## src/rtl/cpu_sequencer.sv

```systemverilog
// CPU control sequencer: start gate, register-load sweep, fetch/decode/execute/writeback
// handshakes, fetch timeout, halt/resume and sticky fault. Define CPU_SEQ_PERF_CNT_EN for counters.
module cpu_sequencer #(
    parameter int unsigned NUM_REGS      = 8,
    parameter int unsigned REG_IDX_W     = 3,
    parameter int unsigned PC_W          = 16,
    parameter int unsigned RESET_PC      = 0,
    parameter int unsigned FETCH_TIMEOUT = 15,
    parameter int unsigned CNT_W         = 32
) (
    input  logic                 clk,
    input  logic                 reset_n,
    input  logic                 start,
    input  logic                 fetch_ack,
    input  logic                 exec_done,
    input  logic                 halt_req,
    output logic [2:0]           state,
    output logic                 reg_load_en,
    output logic [REG_IDX_W-1:0] reg_load_idx,
    output logic                 fetch_req,
    output logic [PC_W-1:0]      pc,
    output logic                 exec_en,
    output logic                 wb_en,
    output logic                 busy,
    output logic                 halted,
    output logic                 fault
`ifdef CPU_SEQ_PERF_CNT_EN
    ,
    output logic [CNT_W-1:0]     cycle_cnt,
    output logic [CNT_W-1:0]     instr_cnt
`endif
);

    typedef enum logic [2:0] {
        StInit      = 3'd0,
        StLoadRegs  = 3'd1,
        StFetch     = 3'd2,
        StDecode    = 3'd3,
        StExecute   = 3'd4,
        StWriteback = 3'd5,
        StHalt      = 3'd6,
        StFault     = 3'd7
    } state_e;

    // Counter only needs to reach FETCH_TIMEOUT-1; the last miss goes straight to FAULT.
    localparam int unsigned ToW = (FETCH_TIMEOUT > 1) ? $clog2(FETCH_TIMEOUT) : 1;

    state_e               state_q, state_d;
    logic [REG_IDX_W-1:0] idx_q, idx_d;
    logic [ToW-1:0]       tcnt_q, tcnt_d;
    logic [PC_W-1:0]      pc_q, pc_d;
    logic                 halt_pend_q, halt_pend_d;

    logic busy_w;
    logic last_reg;
    logic timeout_hit;

    assign busy_w      = (state_q == StLoadRegs) || (state_q == StFetch) ||
                         (state_q == StDecode) || (state_q == StExecute) ||
                         (state_q == StWriteback);
    assign last_reg    = (32'(idx_q) == NUM_REGS - 1);
    assign timeout_hit = (FETCH_TIMEOUT != 0) && (32'(tcnt_q) == FETCH_TIMEOUT - 1);

    always_comb begin
        state_d     = state_q;
        idx_d       = idx_q;
        tcnt_d      = tcnt_q;
        pc_d        = pc_q;
        halt_pend_d = halt_pend_q;

        if (busy_w && halt_req) begin
            halt_pend_d = 1'b1;
        end

        case (state_q)
            StInit: begin
                if (start) begin
                    state_d = StLoadRegs;
                end
            end
            StLoadRegs: begin
                if (last_reg) begin
                    state_d = StFetch;
                    idx_d   = '0;
                end else begin
                    idx_d = idx_q + REG_IDX_W'(1);
                end
            end
            StFetch: begin
                // An ack on the limit cycle takes priority over the timeout.
                if (fetch_ack) begin
                    state_d = StDecode;
                    tcnt_d  = '0;
                end else if (timeout_hit) begin
                    state_d = StFault;
                    tcnt_d  = '0;
                end else if (FETCH_TIMEOUT != 0) begin
                    tcnt_d = tcnt_q + ToW'(1);
                end
            end
            StDecode: begin
                state_d = StExecute;
            end
            StExecute: begin
                if (exec_done) begin
                    state_d = StWriteback;
                end
            end
            StWriteback: begin
                pc_d = pc_q + PC_W'(1);
                // A request arriving in writeback itself still stops at this boundary.
                if (halt_pend_q || halt_req) begin
                    state_d     = StHalt;
                    halt_pend_d = 1'b0;
                end else begin
                    state_d = StFetch;
                end
            end
            StHalt: begin
                if (start) begin
                    state_d = StFetch;
                end
            end
            StFault: begin
                state_d = StFault;
            end
            default: begin
                state_d = StInit;
            end
        endcase
    end

    always_ff @(posedge clk) begin
        if (!reset_n) begin
            state_q     <= StInit;
            idx_q       <= '0;
            tcnt_q      <= '0;
            pc_q        <= PC_W'(RESET_PC);
            halt_pend_q <= 1'b0;
        end else begin
            state_q     <= state_d;
            idx_q       <= idx_d;
            tcnt_q      <= tcnt_d;
            pc_q        <= pc_d;
            halt_pend_q <= halt_pend_d;
        end
    end

    assign state        = state_q;
    assign reg_load_en  = (state_q == StLoadRegs);
    assign reg_load_idx = idx_q;
    assign fetch_req    = (state_q == StFetch);
    assign pc           = pc_q;
    assign exec_en      = (state_q == StExecute);
    assign wb_en        = (state_q == StWriteback);
    assign busy         = busy_w;
    assign halted       = (state_q == StHalt);
    assign fault        = (state_q == StFault);

`ifdef CPU_SEQ_PERF_CNT_EN
    logic [CNT_W-1:0] cycle_cnt_q;
    logic [CNT_W-1:0] instr_cnt_q;

    always_ff @(posedge clk) begin
        if (!reset_n) begin
            cycle_cnt_q <= '0;
            instr_cnt_q <= '0;
        end else begin
            if (busy_w) begin
                cycle_cnt_q <= cycle_cnt_q + CNT_W'(1);
            end
            if (state_q == StWriteback) begin
                instr_cnt_q <= instr_cnt_q + CNT_W'(1);
            end
        end
    end

    assign cycle_cnt = cycle_cnt_q;
    assign instr_cnt = instr_cnt_q;
`endif

endmodule

```

## config.mk

```make
export PLATFORM = asap7
export DESIGN_NAME = cpu_sequencer
export DESIGN_NICKNAME = d
export VERILOG_FILES = /design/src/rtl/cpu_sequencer.sv
export SDC_FILE = /design/constraint.sdc
export NUM_CORES = 1
export LEC_CHECK = 0
export BUFFER_PORTS_ARGS = -buffer_cell BUFx2_ASAP7_75t_R
export CAP_MARGIN = 0
export CORE_MARGIN = 1.2
export CORE_UTILIZATION = 35
export CORNER = TC
export DETAILED_ROUTE_END_ITERATION = 16
export SLEW_MARGIN = 20
export SYNTH_ARGS = -nofsm -noshare
export SYNTH_HDL_FRONTEND = slang
export SYNTH_SLANG_ARGS = --single-unit
```

## constraint.sdc

```tcl
# times in ps, capacitances in fF
create_clock -name clk -period 740 [get_ports clk]
set_input_delay 148 -clock clk [delete_from_list [all_inputs] [get_ports clk]]
set_output_delay 148 -clock clk [all_outputs]
set_load 2 [all_outputs]
```

==> results of run 1 <==
==> cells in the mapped netlist, drive strengths merged (2+ instances only) <==
master | count | area share
INV | 32 | 0.070
DFFHQN | 27 | 0.38
AND3 | 17 | 0.073
AND2 | 12 | 0.051
BUF | 10 | 0.036
OR3 | 10 | 0.042
XNOR2 | 9 | 0.071
OA21 | 8 | 0.040
AO21 | 7 | 0.030
NAND2 | 7 | 0.030
NOR2 | 6 | 0.025
OR2 | 6 | 0.025
OR4 | 5 | 0.025
OAI21 | 4 | 0.023
AND4 | 3 | 0.015
OR5 | 3 | 0.017
AND5 | 2 | 0.011
==> layout by cell type (no fill, tap or decap), types with 5 or more instances in the layout <==
cell type  instances
BUFx2             38
INVx1             29
DFFHQNx1          27
AND3x1            16
AND2x2            12
OR3x1             10
XNOR2x2            8
OA21x2             8
AO21x1             7
NAND2x1            7
NOR2x1             6
OR2x2              6
OR4x1              5
==> area by class of cell <==
type,instances,area (sq um)
Sequential cell,27,7.87
Fill cell,296,31.3
Multi-Input combinational cell,104,10.6
Inverter,32,1.44
Tap cell,54,1.57
Timing Repair Buffer,34,2.48
Clock buffer,4,0.292
==> sequential cells by signal, summed over array words and instances, names as in the netlist <==
signal and flops:
halt_pend_q 1, reg_load_idx 3, tcnt_q 4, state 3
pc 16
==> cells by family (layout without fill, tap and decap cells) <==
logic type | count (synthesis) | in the layout | synth area share
simple gates | 71 | 71 | 0.314
flops | 27 | 27 | 0.382
buf+inv | 42 | 70 | 0.106
xor+xnor | 9 | 9 | 0.0707
compound gates | 24 | 24 | 0.127
==> worst max-delay path, delay by kind of cell, from the launching register on <==
family                 cells  cell delay [ps]
AND/OR/NAND/NOR            1               47
flip-flops                 1               94
buffers and inverters      3               72
==> power breakdown <==
part	internal [mW]	switching, mW
registers	0.0501	0.00793
clock network	0.00555	0.0128
logic	0.0213	0.0224
total	0.0769	0.0431
==> metal layers <==
| metal | GRT usage | share of wire | up-vias | wire (microns) |
|---|---|---|---|---|
| M1 | - | - | 618 | - |
| M2 | 0.0969 | 0.42 | 737 | 150 |
| M6 | 0 | 0 | 0 | 0 |
| M3 | 0.0779 | 0.44 | 58 | 155 |
| M5 | 0.0167 | 0.040 | 0 | 14 |
| M7 | 0 | 0 | - | 0 |
| M4 | 0.0222 | 0.093 | 16 | 33 |
==> worst max path at each step <==
stage | to | slack [ps] | depth (start not counted)
2_1_floorplan | wb_en | 431 | 3
3_3_place_gp | wb_en | 392 | 4
3_5_place_dp | wb_en | 389 | 4
4_1_cts | wb_en | 325 | 4
5_1_grt | wb_en | 314 | 4
6_report | wb_en | 326 | 4
==> run_results.csv, run 1 <==
group,metric,value,unit
sta,relSlewSlack,0.661,
finish,drive_gt1_frac,0.383,
finish,final_util,0.437,
sta,period_minus_slack,414,ps
power,power,0.120,mW
sta,final_hold_viol_count,0,
die,start_util,0.372,
power,vdd_drop_max,0.923,mV
route,drtIter0Drc,37,
critical_path,cp.arrival,266,ps
min_path,hp-class,"reg -> reg",
critical_path,crit_required,592,ps
critical_path,r2r_end,"pc[15]",
synth,syn_nets,179,
cts,cts_tree,"built",
cts,post_cts.repair.setup_buffers,0,
placement,dpl_worst_slack,389,ps
sta,worst_pin_slew,108,ps
sta,fin_tns_setup,0,ps
route,num_vias,1429,
min_path,holdPathEnd,"pc[13]",
sta,setup_violations,0,
synth,synth-seq-cells,27,
finish,fin_nets,208,
cts,cts_hold_buf,0,
cts,clk_latency,51,ps
sta,fin_crit_sh,0.559,
power,leakagePower,22.9,nW
grt,grt_pass1_vias,1360,
cts,cts_buffers,3,
critical_path,crit_path_top_delay_cell,"DFFHQNx1",
power,power.density,4950,nW/um^2
route,drt-pass1-iter-count,2,
route,wl,354,microns
sta,setup_slack,326,ps
die,rows,27,
critical_path,cp_cell_sequence,"INVx2 > OR3x1 > INVx1 > BUFx2",
route,avgViaCountPerCell,5.60,
placement,place_congestion,0.507,
die,die_w,10.1,microns
cts,ctsResizeCount,0,
grt,grt.overflow.total,0,
route,wl_per_cell,1.39,microns
grt,grt_pass1_wl,577,microns
critical_path,rr_startpoint,"state[1]",
sta,fmax,2420,MHz
synth,synth_warnings,1,
sta,worst_clock_skew,5.00,ps
sta,hold-worst-slack,67.6,ps
min_path,whs_path_depth,2,
critical_path,worstRegToRegCells,5,
run_status,status,"finished clean",
route,drc_errors,0,
job,maxCapViolations,0,
grt,grt_start_max_net_pins,27,
die,io_pins,35,
finish,fin_cells,255,
finish,syn_to_final_growth,17.5,%
critical_path,crit_type,"reg -> out",
critical_path,start_kind,"flip-flop",
cts,cts_root_buffer,"BUFx2",
finish,stdcell_area,24.2,sq um
cts,clockBufferDepth,2,
min_path,holdCritStartpoint,"pc[13]",
die,fp.dieH,10.1,microns
placement,numPortBuffers,34,
placement,dpl-instance-area,23.9,sq um
die,core,55.5,sq um
finish,antenna_cells,0,
critical_path,rrSetupSlack,425,ps
cts,htreeDepth,1,
critical_path,slowest_delay,94,ps
synth,ys_seq_area_frac,0.382,
sta,rsz0062_at_grt,"no",
placement,place_inst,251,
critical_path,crit_start,"state[1]",
synth,ys.flop_type,"DFFHQNx1",
die,dieArea,102,sq um
grt,grt_usage,0.0435,
synth,synth_cell_type_count,26,
cts,clkTransAtPathRegs,45,ps
synth,synth.avg_cell_area,0.119,sq um
critical_path,crit_path_end_kind,"primary output",
placement,dp_hpwl,271,microns
synth,synth_cells,173,
sta,drv_slew,0,
critical_path,cp_max_fo,11,
cts,clock_sinks,27,
synth,synthesis.area,20.6,sq um
synth,async_reset_ff_frac,0,
route,detail-route-antenna-nets,0,
No activity file was read; power rests on OpenSTA's default activity.
==> run 2, diff against run 1 <==
==> constraint.sdc (replaced) <==
# times in ps, capacitances in fF
create_clock -name clk -period 350 [get_ports clk]
set_input_delay 70 -clock clk [delete_from_list [all_inputs] [get_ports clk]]
set_output_delay 70 -clock clk [all_outputs]
set_load 2 [all_outputs]
==> run_results.csv, run 2 (synthesized netlist as in run 1, its figures left out) <==
group,metric,value,unit
grt,grt_start_max_net_pins,27,
finish,fin_cells,258,
finish,seq_area,7.87,sq um
die,fp.dieH,10.1,microns
cts,clk_latency,53,ps
sta,setup_violations,0,
cts,clock_sinks,27,
grt,grt_pass1_vias,1439,
finish,antenna_cells,0,
finish,stdcell_area,24.9,sq um
cts,post_cts.repair.setup_buffers,0,
cts,cts_root_buffer,"BUFx2",
critical_path,crit_required,280,ps
route,drc_errors,0,
power,p_clk_frac,0.230,
route,wl_per_cell,1.34,microns
finish,largest_reg_flops,16,
power,power.density,11500,nW/um^2
die,die_w,10.1,microns
sta,worst_pin_slew,87.9,ps
sta,period_minus_slack,333,ps
die,dieArea,102,sq um
finish,layout_common_cells,"BUFx2 (37), INVx1 (29), DFFHQNx1 (27), AND3x1 (16), AND2x2 (12)",
finish,fin_nets,211,
die,core,55.5,sq um
die,start_util,0.372,
critical_path,crit_type,"reg -> out",
finish,final_util,0.448,
power,vdd_drop_max,2.67,mV
placement,numPortBuffers,34,
cts,clkTransAtPathRegs,45,ps
sta,final_hold_viol_count,0,
die,io_pins,35,
min_path,whs_path_depth,3,
critical_path,cp_max_fo,10,
grt,grt_pass1_wl,589,microns
finish,final_common_cell,"BUFx2",
critical_path,worstRegToRegCells,5,
route,drtIter0Drc,22,
route,drt-pass1-iter-count,2,
critical_path,crit_path_end_kind,"primary output",
grt,grt.overflow.total,0,
cts,cts_tree,"built",
route,wl,346,microns
critical_path,cp.arrival,263,ps
placement,dp_hpwl,272,microns
cts,cts_buffers,3,
power,seqPwrFrac,0.410,
finish,fillers,301,
run_status,status,"finished clean",
placement,dpl-instance-area,24.2,sq um
power,swShare,0.327,
job,maxCapViolations,0,
cts,cts_hold_buf,0,
min_path,hp-class,"in -> reg",
power,leakagePower,24.1,nW
finish,multi_input_area,10.6,sq um
finish,drive_gt1_frac,0.392,
placement,place_congestion,0.507,
sta,fin_tns_setup,0,ps
cts,clockBufferDepth,2,
sta,drv_slew,0,
grt,grt_usage,0.0443,
finish,syn_to_final_growth,20.5,%
route,avgViaCountPerCell,5.62,
power,p_comb_frac,0.360,
route,num_vias,1450,
cts,ctsResizeCount,0,
sta,rsz0062_at_grt,"no",
placement,place_inst,254,
sta,fin_crit_sh,0.953,
cts,htreeDepth,1,
power,power_switching,0.0932,mW
sta,fmax,3000,MHz
sta,hold-worst-slack,49.8,ps
die,rows,27,
critical_path,start_kind,"flip-flop",
sta,worst_clock_skew,7.09,ps
route,detail-route-antenna-nets,0,
sta,relSlewSlack,0.725,
power,p_int,0.192,mW
-- run 2: cell count changes in the layout (fill, tap and decap cells not counted), sizes merged --
| cell | before | now |
|---|---|---|
| BUF | 38 | 41 |
-- run 2: through the flow --
stage / setup slack [ps] / power (mW)
after floorplan: 62.9 / 0.205
after global placement: 52.9 / 0.225
after detailed placement: 50.0 / 0.224
after CTS: 15.0 / 0.287
after global routing: 4.28 / 0.297
final: 16.5 / 0.285
-- run 2: worst max-delay path, stage by stage (launching register included) --
cell	delay, ps
DFFHQNx1	91
BUFx3	38
OR3x1	41
INVx1	18
BUFx2	24
-- run 2: metal layers --
metal	up-vias	global-route usage	wire (microns)
M3	62	0.0804	151
M7	-	0	0
M6	0	0	0
M4	16	0.0206	35
M1	625	-	-
M5	0	0.0172	13
M2	747	0.0988	145
-- run 2: power groups by stage --
stage,registers [mW],logic (mW),clock network (mW)
global placement,0.122,0.104,0
finish,0.117,0.103,0.0657
detailed placement,0.121,0.103,0
floorplan,0.117,0.0883,0
CTS,0.117,0.103,0.0665
global route,0.118,0.109,0.0696
-- run 2: final cells by class --
class | count | area share
Clock buffer | 4 | 0.0264
Inverter | 32 | 0.0581
Multi-Input combinational cell | 104 | 0.425
Timing Repair Buffer | 37 | 0.110
Sequential cell | 27 | 0.317
Tap cell | 54 | 0.0633
-- run 2: worst paths after layout --
check            from          end  slack (ps)
max          state[2]        wb_en          17
min          halt_req  halt_pend_q          50
max reg2reg     pc[2]       pc[15]          49
min reg2reg    pc[13]       pc[13]          68
==> run 3, diff against run 2 <==
--- a/config.mk
+++ b/config.mk
@@ -15,3 +15,4 @@
 export SYNTH_ARGS = -nofsm -noshare
 export SYNTH_HDL_FRONTEND = slang
 export SYNTH_SLANG_ARGS = --single-unit
+export TNS_END_PERCENT = 20
==> constraint.sdc (replaced) <==
# times in ps, capacitances in fF
create_clock -name clk -period 350 [get_ports clk]
set_input_delay 35 -clock clk [delete_from_list [all_inputs] [get_ports clk]]
set_output_delay 35 -clock clk [all_outputs]
set_load 2 [all_outputs]
==> run_results.csv, run 3 (synthesized netlist as in run 1, its figures left out) <==
group,metric,value,unit
run_status,status,"finished clean",
sta,fmax,3310,MHz
placement,place_congestion,0.510,
sta,fin_tns_setup,0,ps
die,start_util,0.372,
critical_path,start_kind,"flip-flop",
finish,fin_nets,211,
cts,clockBufferDepth,2,
finish,final_common_cell,"BUFx2",
cts,cts_buffers,3,
die,core,55.5,sq um
critical_path,cp_max_fo,8,
cts,post_cts.repair.setup_buffers,0,
route,wl_m3,157,microns
placement,numPortBuffers,34,
finish,layout_common_cells,"BUFx2 (37), INVx1 (29), DFFHQNx1 (27), AND3x1 (16), AND2x2 (12)",
route,wl_m4,31,microns
route,drtIter0Drc,7,
die,io_pins,35,
sta,setup_violations,0,
cts,htreeDepth,1,
route,drc_errors,0,
route,avgViaCountPerCell,5.69,
critical_path,crit_start,"pc[2]",
critical_path,crit_type,"reg -> reg",
critical_path,crit_path_top_delay_cell,"DFFHQNx1",
die,fp.dieH,10.1,microns
cts,ctsResizeCount,0,
sta,worst_clock_skew,5.25,ps
placement,dp_hpwl,273,microns
sta,period_minus_slack,302,ps
job,maxCapViolations,0,
finish,largest_reg_flops,16,
critical_path,slowest_delay,73,ps
cts,cts_hold_buf,0,
route,m2Wirelength,146,microns
grt,grt_usage,0.0440,
sta,fin_crit_sh,0.863,
cts,clk_latency,51,ps
sta,worst_pin_slew,90.0,ps
power,power.density,10800,nW/um^2
critical_path,crit_required,390,ps
grt,grt_pass1_vias,1390,
cts,clkTransAtPathRegs,43,ps
placement,place_inst,254,
min_path,hp-class,"in -> reg",
sta,final_hold_viol_count,0,
finish,fin_cells,258,
critical_path,rr_startpoint,"pc[2]",
route,detail-route-antenna-nets,0,
finish,antenna_cells,0,
route,drt-pass1-iter-count,3,
power,leakagePower,23.6,nW
route,num_vias,1469,
die,die_w,10.1,microns
grt,grt_start_max_net_pins,27,
critical_path,cp_cell_sequence,"OR4x1 > OR5x1 > OR4x1 > OAI21x1 > AND3x2",
grt,grt_pass1_wl,585,microns
critical_path,cp.arrival,342,ps
route,wl,352,microns
route,wl_per_cell,1.36,microns
grt,grt.overflow.total,0,
cts,clock_sinks,27,
power,vdd_drop_max,3.23,mV
die,rows,27,
sta,rsz0062_at_grt,"no",
finish,drive_gt1_frac,0.392,
sta,drv_slew,0,
cts,cts_tree,"built",
critical_path,crit_top_cell,"OR4x1",
die,dieArea,102,sq um
sta,relSlewSlack,0.719,
min_path,holdCritStartpoint,"halt_req",
critical_path,crit_path_end_kind,"flip-flop",
finish,syn_to_final_growth,19.4,%
cts,cts_root_buffer,"BUFx2",
-- run 3: cell count changes in the layout (fill, tap and decap cells not counted) --
cell and delta:
BUFx10 +1, BUFx24 -1
-- run 3: through the flow --
stage          total power [mW]  setup WS (ps)  utilization  hold WS, ps  instance area [sq um]
2_1_floorplan             0.205           62.9            -         57.9                   20.6
3_3_place_gp              0.225           52.5        0.436         69.7                   24.2
3_5_place_dp              0.225           50.5        0.436         69.6                   24.2
4_1_cts                   0.269           47.5        0.444         14.6                   24.6
5_1_grt                   0.278           36.1        0.444         11.7                   24.6
6_report                  0.267           47.8        0.444         16.0                   24.6
-- run 3: report_power, final --
part | internal (mW) | total (mW) | switching (mW)
Combinational | 0.0490 | 0.103 | 0.0540
Clock | 0.0209 | 0.0474 | 0.0265
Sequential | 0.106 | 0.117 | 0.0108
-- run 3: final timing paths --
kind,depth (start not counted),endpoint,slack [ps]
worst max register to register,5,pc[15],48
worst min register to register,2,pc[13],68
worst min-delay path,3,halt_pend_q,16
worst max-delay path,5,pc[15],48
-- run 3: area by class of cell --
type	count	area, sq um
clock buffer	4	0.423
inverter	32	1.44
multi-input combinational	104	10.6
tap	54	1.57
sequential	27	7.87
timing repair buffer	37	2.74
fill	322	30.9
-- run 3: per-layer routing --
| metal | GRT usage | up-vias | part of all wire |
|---|---|---|---|
| M1 | - | 624 | - |
| M2 | 0.0923 | 761 | 0.41 |
| M3 | 0.0835 | 68 | 0.45 |
| M4 | 0.0242 | 16 | 0.088 |
| M5 | 0.0151 | 0 | 0.045 |
| M6 | 0 | 0 | 0 |
| M7 | 0 | - | 0 |
-- run 3: worst max-delay path, delay by kind of cell (launching register included) --
family / cells / cell delay (ps)
DFF: 1 / 73
and+or+nand+nor: 4 / 201
AOI/OAI and AO/OA: 1 / 17
